**config.mk**
```make
export PLATFORM = asap7
export DESIGN_NAME = uart_receiver_flat
export DESIGN_NICKNAME = d
export VERILOG_FILES = /design/src/rtl/uart_receiver_if.sv /design/src/rtl/uart_receiver.sv /design/src/flat_wrapper.sv
export SDC_FILE = /design/constraint.sdc
export NUM_CORES = 1
export LEC_CHECK = 0
export ABC_CLOCK_PERIOD_IN_PS = 265
export BUFFER_PORTS_ARGS = -buffer_cell BUFx2_ASAP7_75t_R
export CAP_MARGIN = 5
export CORE_MARGIN = 1.2
export CORE_UTILIZATION = 60
export CORNER = BC
export CTS_CLUSTER_DIAMETER = 20
export DETAILED_ROUTE_END_ITERATION = 10
export PLACE_DENSITY = 0.81
export REMOVE_ABC_BUFFERS = 1
export SETUP_SLACK_MARGIN = 2.0
export SLEW_MARGIN = 20
export SYNTH_ARGS = -nofsm -noshare
export SYNTH_HDL_FRONTEND = slang
export SYNTH_SLANG_ARGS = --single-unit
export TNS_END_PERCENT = 10
```
**constraint.sdc**
```tcl
# times in ps, capacitances in fF
create_clock -name clk -period 265 [get_ports clk]
set_input_delay 0 -clock clk [delete_from_list [all_inputs] [get_ports clk]]
set_output_delay 0 -clock clk [all_outputs]
set_load 2 [all_outputs]
```
**src/rtl/uart_receiver_if.sv**
```systemverilog
// Receive-side bundle of the 8N1 UART link: serial input plus the byte / error
// strobes handed to comm-side logic, and the receiver FSM state for observation.
interface uart_receiver_if;
  // tx_new_byte acts as a valid with no ready: tx_byte is valid for exactly the
  // strobe cycle, and the consumer must take it then because there is no backpressure.
  logic       uart_rx;
  logic       tx_new_byte;
  logic [7:0] tx_byte;
  logic       frame_error;
  logic       rx_busy;
  logic [2:0] rx_state;

  modport master (
    input  uart_rx,
    output tx_new_byte,
    output tx_byte,
    output frame_error,
    output rx_busy,
    output rx_state
  );

  modport slave (
    output uart_rx,
    input  tx_new_byte,
    input  tx_byte,
    input  frame_error,
    input  rx_busy,
    input  rx_state
  );
endinterface

```
**src/rtl/uart_receiver.sv**
```systemverilog
// 8N1 UART receiver: synchronizes uart_rx, deframes start/8 data LSB-first/stop.
// Optional macro UART_RX_MAJORITY_EN: 3-sample majority vote around each sample point.
module uart_receiver #(
  parameter int comm_clk_frequency = 100000000,
  parameter int baud_rate          = 115200
) (
  input  logic            clk,
  input  logic            reset,
  uart_receiver_if.master bus
);

  localparam logic [15:0] baud_delay = 16'((comm_clk_frequency / baud_rate) - 1);
  localparam logic [15:0] half_delay = 16'(((comm_clk_frequency / baud_rate) / 2) - 1);

  typedef enum logic [2:0] {
    ST_IDLE  = 3'd0,
    ST_START = 3'd1,
    ST_DATA  = 3'd2,
    ST_STOP  = 3'd3,
    ST_BREAK = 3'd4
  } state_t;

  state_t      r_state;
  logic        r_rx_s1;
  logic        r_rx_s2;
  logic [15:0] r_delay_cnt;
  logic [2:0]  r_bit_cnt;
  logic [7:0]  r_shift;
  logic [7:0]  r_tx_byte;
  logic        r_tx_new_byte;
  logic        r_frame_error;
  logic        r_rx_busy;

  logic [15:0] w_target;
  logic        w_sample_pt;
  logic        w_sample;

  // The start bit is sampled half a bit in; every later bit a full bit after that.
  assign w_target = (r_state == ST_START) ? half_delay : baud_delay;

`ifdef UART_RX_MAJORITY_EN
  logic r_smp_early;
  logic r_smp_mid;

  always_ff @(posedge clk or posedge reset) begin
    if (reset) begin
      r_smp_early <= 1'b1;
      r_smp_mid   <= 1'b1;
    end else begin
      if (r_delay_cnt == w_target - 16'd1) r_smp_early <= r_rx_s2;
      if (r_delay_cnt == w_target)         r_smp_mid   <= r_rx_s2;
    end
  end

  // Decide one cycle after the nominal point, once the third vote is visible.
  assign w_sample_pt = (r_delay_cnt == w_target + 16'd1);
  assign w_sample    = (r_smp_early & r_smp_mid) | (r_smp_early & r_rx_s2) |
                       (r_smp_mid & r_rx_s2);
`else
  assign w_sample_pt = (r_delay_cnt == w_target);
  assign w_sample    = r_rx_s2;
`endif

  always_ff @(posedge clk or posedge reset) begin
    if (reset) begin
      r_rx_s1       <= 1'b1;
      r_rx_s2       <= 1'b1;
      r_state       <= ST_IDLE;
      r_delay_cnt   <= 16'd0;
      r_bit_cnt     <= 3'd0;
      r_shift       <= 8'h00;
      r_tx_byte     <= 8'h00;
      r_tx_new_byte <= 1'b0;
      r_frame_error <= 1'b0;
      r_rx_busy     <= 1'b0;
    end else begin
      r_rx_s1       <= bus.uart_rx;
      r_rx_s2       <= r_rx_s1;
      r_tx_new_byte <= 1'b0;
      r_frame_error <= 1'b0;
      case (r_state)
        ST_IDLE: begin
          r_delay_cnt <= 16'd0;
          if (!r_rx_s2) begin
            r_state   <= ST_START;
            r_rx_busy <= 1'b1;
          end
        end
        ST_START: begin
          if (w_sample_pt) begin
            r_delay_cnt <= 16'd0;
            if (!w_sample) begin
              r_state   <= ST_DATA;
              r_bit_cnt <= 3'd0;
            end else begin
              r_state   <= ST_IDLE;
              r_rx_busy <= 1'b0;
            end
          end else begin
            r_delay_cnt <= r_delay_cnt + 16'd1;
          end
        end
        ST_DATA: begin
          if (w_sample_pt) begin
            r_delay_cnt <= 16'd0;
            r_shift     <= {w_sample, r_shift[7:1]};
            r_bit_cnt   <= r_bit_cnt + 3'd1;
            if (r_bit_cnt == 3'd7) r_state <= ST_STOP;
          end else begin
            r_delay_cnt <= r_delay_cnt + 16'd1;
          end
        end
        ST_STOP: begin
          if (w_sample_pt) begin
            r_delay_cnt <= 16'd0;
            if (w_sample) begin
              r_tx_byte     <= r_shift;
              r_tx_new_byte <= 1'b1;
              r_state       <= ST_IDLE;
              r_rx_busy     <= 1'b0;
            end else begin
              r_frame_error <= 1'b1;
              r_state       <= ST_BREAK;
            end
          end else begin
            r_delay_cnt <= r_delay_cnt + 16'd1;
          end
        end
        ST_BREAK: begin
          // A held-low line reports one error and then waits here silently.
          if (r_rx_s2) begin
            r_state     <= ST_IDLE;
            r_rx_busy   <= 1'b0;
            r_delay_cnt <= 16'd0;
          end else begin
            r_delay_cnt <= r_delay_cnt + 16'd1;
          end
        end
        default: begin
          r_state     <= ST_IDLE;
          r_rx_busy   <= 1'b0;
          r_delay_cnt <= 16'd0;
        end
      endcase
    end
  end

  assign bus.tx_new_byte = r_tx_new_byte;
  assign bus.tx_byte     = r_tx_byte;
  assign bus.frame_error = r_frame_error;
  assign bus.rx_busy     = r_rx_busy;
  assign bus.rx_state    = r_state;

endmodule
```
**src/flat_wrapper.sv**
```systemverilog
// flat-port wrapper written by rule: the top's interface ports become plain ports
module uart_receiver_flat 
#(
  parameter int comm_clk_frequency = 100000000,
  parameter int baud_rate          = 115200
)
  (clk, reset, bus_uart_rx, bus_tx_new_byte, bus_tx_byte, bus_frame_error, bus_rx_busy, bus_rx_state);
  uart_receiver_if bus_i ();
  input  logic clk;
  input  logic reset;
  input wire logic [$bits(bus_i.uart_rx)-1:0] bus_uart_rx;
  output wire logic [$bits(bus_i.tx_new_byte)-1:0] bus_tx_new_byte;
  output wire logic [$bits(bus_i.tx_byte)-1:0] bus_tx_byte;
  output wire logic [$bits(bus_i.frame_error)-1:0] bus_frame_error;
  output wire logic [$bits(bus_i.rx_busy)-1:0] bus_rx_busy;
  output wire logic [$bits(bus_i.rx_state)-1:0] bus_rx_state;
  assign bus_i.uart_rx = bus_uart_rx;
  assign bus_tx_new_byte = bus_i.tx_new_byte;
  assign bus_tx_byte = bus_i.tx_byte;
  assign bus_frame_error = bus_i.frame_error;
  assign bus_rx_busy = bus_i.rx_busy;
  assign bus_rx_state = bus_i.rx_state;
  uart_receiver #(.comm_clk_frequency(comm_clk_frequency), .baud_rate(baud_rate)) u_core (.clk(clk), .reset(reset), .bus(bus_i));
endmodule
```
==> results of run 1 <==
==> logic make-up after synthesis <==
group / count (synthesis) / share of synthesized area
fa+ha+maj: 1 / 0.00419
compound gates: 37 / 0.130
simple gates: 88 / 0.262
other cells: 1 / 0.00140
buf+inv: 35 / 0.0614
xor+xnor: 4 / 0.0205
flops: 43 / 0.520
==> Yosys cell counts <==
cell          n  area [um^2]
AND3x1       20         1.75
AO32x1        1        0.117
OR3x1         5        0.437
DFFASRHQNx1  43         16.3
OR2x2         4        0.350
OR2x4         1        0.117
AOI21x1       8        0.933
BUFx6f        1        0.146
BUFx2         8        0.583
AND2x4        2        0.292
OR3x2         1        0.102
AO21x1        4        0.350
OAI21x1       8        0.933
OA21x2       11         1.12
OR4x2         1        0.117
AND5x1        2        0.233
INVx1        24         1.05
OR5x1         2        0.233
AND4x1        2        0.204
AND2x2       15         1.31
MAJx2         1        0.131
XOR2x2        3        0.481
XNOR2x2       1        0.160
NOR2x1        3        0.262
NAND2x1      23         2.01
BUFx3         1       0.0875
OA211x2       4        0.467
NAND3x1       1        0.160
INVx2         1       0.0583
OR4x1         5        0.510
TIEHIx1       1       0.0437
OAI22x1       1        0.146
OR3x4         1        0.131
==> per-layer routing <==
metal,vias up,share of wire,GRT usage
M4,15,0.076,0.0189
M5,0,0.035,0.0300
M1,792,-,-
M2,1105,0.36,0.149
M6,0,0,0
M3,94,0.52,0.142
M7,-,0,0
==> flip-flops by register name (all words and copies together) (netlist names) <==
signal	flops
u_core.r_delay_cnt	16
u_core.bus.tx_new_byte	1
u_core.r_rx_s1	1
u_core.bus.rx_state	3
u_core.bus.frame_error	1
u_core.r_shift	8
u_core.r_bit_cnt	3
u_core.bus.tx_byte	8
u_core.r_rx_s2	1
u_core.bus.rx_busy	1
==> through the flow <==
step / util / power (mW)
floorplan: - / 0.158
global placement: 0.711 / 0.159
detailed placement: 0.711 / 0.159
CTS: 0.738 / 0.300
global route: 0.738 / 0.309
finish: 0.738 / 0.298
==> worst min-delay path: stages <==
cell	delay, ps
BUFx2	11
BUFx2	12
BUFx2	12
BUFx2	12
BUFx2	12
==> worst max path at each step <==
stage | slack (ps) | startpoint | end | cells past startpoint
3_5_place_dp | 21 | u_core.r_delay_cnt[2] | u_core.r_delay_cnt[15] | 6
2_1_floorplan | 15 | u_core.r_delay_cnt[1] | u_core.r_delay_cnt[15] | 6
4_1_cts | 16 | u_core.r_delay_cnt[2] | u_core.r_delay_cnt[15] | 6
5_1_grt | 9 | u_core.r_delay_cnt[2] | u_core.r_delay_cnt[15] | 6
3_3_place_gp | 23 | u_core.r_delay_cnt[2] | u_core.r_delay_cnt[15] | 6
6_report | 15 | u_core.r_delay_cnt[2] | u_core.r_delay_cnt[15] | 6
==> area by class of cell <==
type | count | area [um^2] | area share
well taps | 52 | 1.52 | 0.0408
clock inverters | 1 | 0.0875 | 0.00235
clock buffers | 7 | 0.714 | 0.0192
flip-flops and latches | 43 | 16.3 | 0.438
repair buffers | 33 | 2.54 | 0.0682
multi-input cells | 130 | 13.1 | 0.351
inverters | 25 | 1.11 | 0.0298
tie cells | 43 | 1.88 | 0.0505
==> power by group through the flow <==
stage | Combinational, mW | Sequential (mW) | Clock [mW]
final | 0.0156 | 0.142 | 0.141
after global routing | 0.0170 | 0.142 | 0.150
after CTS | 0.0154 | 0.142 | 0.143
after detailed placement | 0.0129 | 0.147 | 0
after global placement | 0.0128 | 0.147 | 0
after floorplan | 0.0109 | 0.147 | 0
==> metrics, run 1 <==
most frequent cells in the layout=DFFASRHQNx1, TIEHIx1, BUFx2; Hold Path Sink=u_core.r_rx_s1; yosys synthesis warning count=1; FF-to-FF setup slack=about 15 ps; hold crit path type=input port to register; Post-CTS Setup Bufs=0; critical path peak fanout=6; Max VDD drop=roughly 3.0 mV; crit path DAT=roughly 280 ps; CTS tree=done; Remaining Overflow, GRT=0; Worst Hold Launch=bus_uart_rx; initial drt markers=20; vias=approximately 2000; pre-CTS worst setup slack=20.7 ps; Slew Viols, Final=0; Crit path largest cell delay=roughly 54 ps; Fin. Hold Viols=0; Longest Clk Path Bufs=2; fillers=about 270; first-pass GRT wire length=roughly 800 um; post-CTS sizing=0; Max Cap Violations=0; Seq pwr share=0.476; # IOs=17; post-synthesis sequential area ratio=0.520; Initial Util=0.621; Pwr per Cell Area=8010 nW/um^2; Avg Cell Area, Syn=roughly 0.15 um^2; DRT M2 WL=166 um; Detailed Routing Iterations Pass 1=3; worst hold margin=between 4 and 5 ps; Clock Tree Root=BUFx2; ANT nets after route=0; cells on worst reg2reg path=6; routed len/inst=around 1.4 um; M3 Routed Length=about 240 um; CP endpoint kind=register; drt drc=0; final cell count without fillers=334; Sw Pwr=between 0.09 and 0.1 mW; CP top delay family=simple AND/OR/NAND/NOR gates; pin count of the biggest net entering global routing=33; final net count=around 280; Worst Path Required=between 200 and 300 ps; Slew headroom=0.707; M4 Wirelength=roughly 35 um; IO buf count=16; unrepaired setup endpoints after global routing=no; Worst R2R End=u_core.r_delay_cnt[15]; Worst-Skew Late Latency=a little over 40 ps; vias in the first global route=between 1500 and 2000; routability cong.=roughly 0.56; Vias/cell=approximately 6.0; number of diodes=0; Cells after DPL=roughly 320; Static Leak=approximately 19 nW; die width=between 9 and 10 um; min setup slack post-route=between 10 and 15 ps; critical path class=register to register; Logic pwr share=0.052; number of distinct library cells after synthesis=33; all-layer global routing usage=0.0694; Core Area=between 50 and 60 um^2; Critical Path, Cell by Cell=OR4x2 -> OR5x1 -> OR3x2 -> OR3x1 -> XOR2x2 -> AND2x4; TNS Setup=0 ps; Synth Cell Area=approximately 31 um^2; Final Instance Area=between 30 and 40 um^2; number of synthesized register bits=43; Buf/Inv on CP=0; site row count=26; Power Internal=about 0.21 mW; CTS Sinks=43; DP Area=between 30 and 40 um^2; Clock Power Share=0.472; share of cells above drive strength 1=0.309; clock skew=~4.8 ps; # hold bufs at CTS=8; Area Growth Syn to Fin=18.8%; status=finished, final reports clean; TritonCTS Buffers=5; worst hold path depth=5; Post-DP HPWL=around 350 um; Die ar.=between 90 and 100 um^2; startpoint types=register; H-Tree Depth=2; Syn Inst Count=~210; CP max stage cell=DFFASRHQNx1; fmax=around 4000 MHz; switching power share of the total=0.306; worst flop-to-flop path startpoint=u_core.r_delay_cnt[2]; DRT Wirelength=462 um; Worst Tran Pin Value=93.6 ps; final period utilization=0.945; Final Critical Period=approximately 250 ps; clock slew at reported path FFs=28 ps; final setup violation count=0; die span in y=9.63 um
(Power assumes the default switching activity.)
==> run 2, diff against run 1 <==
Settings changed: ABC_CLOCK_PERIOD_IN_PS 265 to 243, BUFFER_PORTS_ARGS -buffer_cell BUFx2_ASAP7_75t_R to -buffer_cell BUFx4_ASAP7_75t_R.
Clock period 265 ps to 243 ps, I/O delays scaled along.
==> metrics, run 2 (same netlist as run 1, synthesis figures left out) <==
status=finished, final reports clean; Post-CTS Setup Bufs=0; final setup violation count=0; pre-CTS worst setup slack=approximately 15 ps; FF-to-FF setup slack=a little under 9 ps; Pwr per Cell Area=roughly 8600 nW/um^2; crit path DAT=about 260 ps; number of diodes=0; Initial Util=0.621; first-pass GRT wire length=approximately 800 um; Crit. Startpoint=u_core.r_delay_cnt[7]; vias=2013; final cell count without fillers=between 300 and 400; die span in y=slightly below 10 um; worst flop-to-flop path startpoint=u_core.r_delay_cnt[7]; critical path peak fanout=5; Cells after DPL=approximately 330; Worst R2R End=u_core.r_delay_cnt[15]; initial drt markers=between 60 and 70; CP top delay family=simple AND/OR/NAND/NOR gates; Final Instance Area=around 38 um^2; Remaining Overflow, GRT=0; CP Depth=6; ANT nets after route=0; Longest Clk Path Bufs=2; IO buf count=16; DP Area=roughly 37 um^2; Post-DP HPWL=366 um; # hold bufs at CTS=6; Tot Pwr=between 0.3 and 0.4 mW; Fin. Hold Viols=0; critical path endpoint=u_core.r_delay_cnt[15]; Slew headroom=0.661; Critical Path, Cell by Cell=OR4x1 -> OR5x1 -> OR3x2 -> OR3x1 -> XOR2x2 -> AND2x4; Core Area=50.4 um^2; final period utilization=0.963; clock skew=~3.6 ps; unrepaired setup endpoints after global routing=no; max reg flops=16; Worst Path Required=between 200 and 300 ps; startpoint types=register; hold crit path type=input port to register; most frequent cells in the layout=DFFASRHQNx1, TIEHIx1, INVx1; Largest Register=u_core.r_delay_cnt; CTS tree=done; routed len/inst=around 1.4 um; routability cong.=approximately 0.55; CTS Sinks=43; die width=slightly below 10 um; drt drc=0; site row count=26; pin count of the biggest net entering global routing=23; DRT Wirelength=475 um; min setup slack post-route=~9 ps; CP endpoint kind=register; Crit path largest cell delay=55 ps; final net count=just under 300; post-CTS sizing=0; critical path class=register to register; Die ar.=just over 90 um^2; Detailed Routing Iterations Pass 1=3; Slew Viols, Final=0; share of cells above drive strength 1=0.323; Static Leak=about 21 nW; cells on worst reg2reg path=6; Worst Tran Pin Value=around 110 ps; CP max stage cell=DFFASRHQNx1; vias in the first global route=between 1500 and 2000; H-Tree Depth=2; clock slew at reported path FFs=~27 ps; M3 Routed Length=253 um; M4 Wirelength=around 31 um; # IOs=17; TritonCTS Buffers=5; fmax=roughly 4300 MHz; all-layer global routing usage=0.0685; Clock Tree Root=BUFx2; Vias/cell=about 6; Max Cap Violations=0; Max VDD drop=approximately 2.6 mV; Buf/Inv on CP=0; Worst-Skew Late Latency=between 30 and 40 ps; DRT M2 WL=179 um; Final Critical Period=approximately 230 ps; Area Growth Syn to Fin=22.2%
## run 2: cell types whose count changed in the layout (fill, tap and decap cells not counted), sizes merged
cell and change:
BUF +7, INV -1
## run 2: final cells by class
type                       count  area, um^2
sequential                    43        16.3
multi-input combinational    130        13.1
fill                         285        12.1
timing repair buffer          40        3.65
tie                           43        1.88
tap                           52        1.52
inverter                      25        1.11
clock buffer                   7       0.773
## run 2: worst min path at each step
| stage | start | end | slack (ps) | cells after the start |
|---|---|---|---|---|
| 6_report | bus_uart_rx | u_core.r_rx_s1 | 10 | 5 |
| 5_1_grt | bus_uart_rx | u_core.r_rx_s1 | 9 | 5 |
| 4_1_cts | bus_uart_rx | u_core.r_rx_s1 | 9 | 5 |
| 3_5_place_dp | bus_uart_rx | u_core.r_rx_s1 | 6 | 1 |
| 3_3_place_gp | bus_uart_rx | u_core.r_rx_s1 | 6 | 1 |
| 2_1_floorplan | bus_uart_rx | u_core.r_rx_s1 | -10 | 0 |
## run 2: per-layer routing
| layer | track usage | part of all wire | vias up |
|---|---|---|---|
| M1 | - | - | 805 |
| M2 | 0.146 | 0.38 | 1113 |
| M3 | 0.146 | 0.53 | 82 |
| M4 | 0.0212 | 0.065 | 13 |
| M5 | 0.0202 | 0.023 | 0 |
| M6 | 0 | 0 | 0 |
| M7 | 0 | 0 | - |
## run 2: worst register-to-register path, delay by kind of cell, from the launching register on
| kind | cells | stage delay (ps) |
|---|---|---|
| and+or+nand+nor | 5 | 139 |
| DFF | 1 | 55 |
| xor gates and xnor gates | 1 | 27 |
## run 2: where the power goes
| group | internal (mW) | leakage [nW] | switching [mW] | total, mW |
|---|---|---|---|---|
| registers | 0.154 | 4.43 | 0.000607 | 0.155 |
| logic | 0.00410 | 16.2 | 0.0134 | 0.0175 |
| clock network | 0.0742 | 0.598 | 0.0816 | 0.156 |
## run 2: through the flow
stage,util,setup TNS [ps],hold slack (ps)
detailed placement,0.735,0,6.34
finish,0.759,0,10.5
floorplan,-,-6.59,-9.97
global route,0.759,0,8.91
CTS,0.759,0,8.89
global placement,0.735,0,6.25
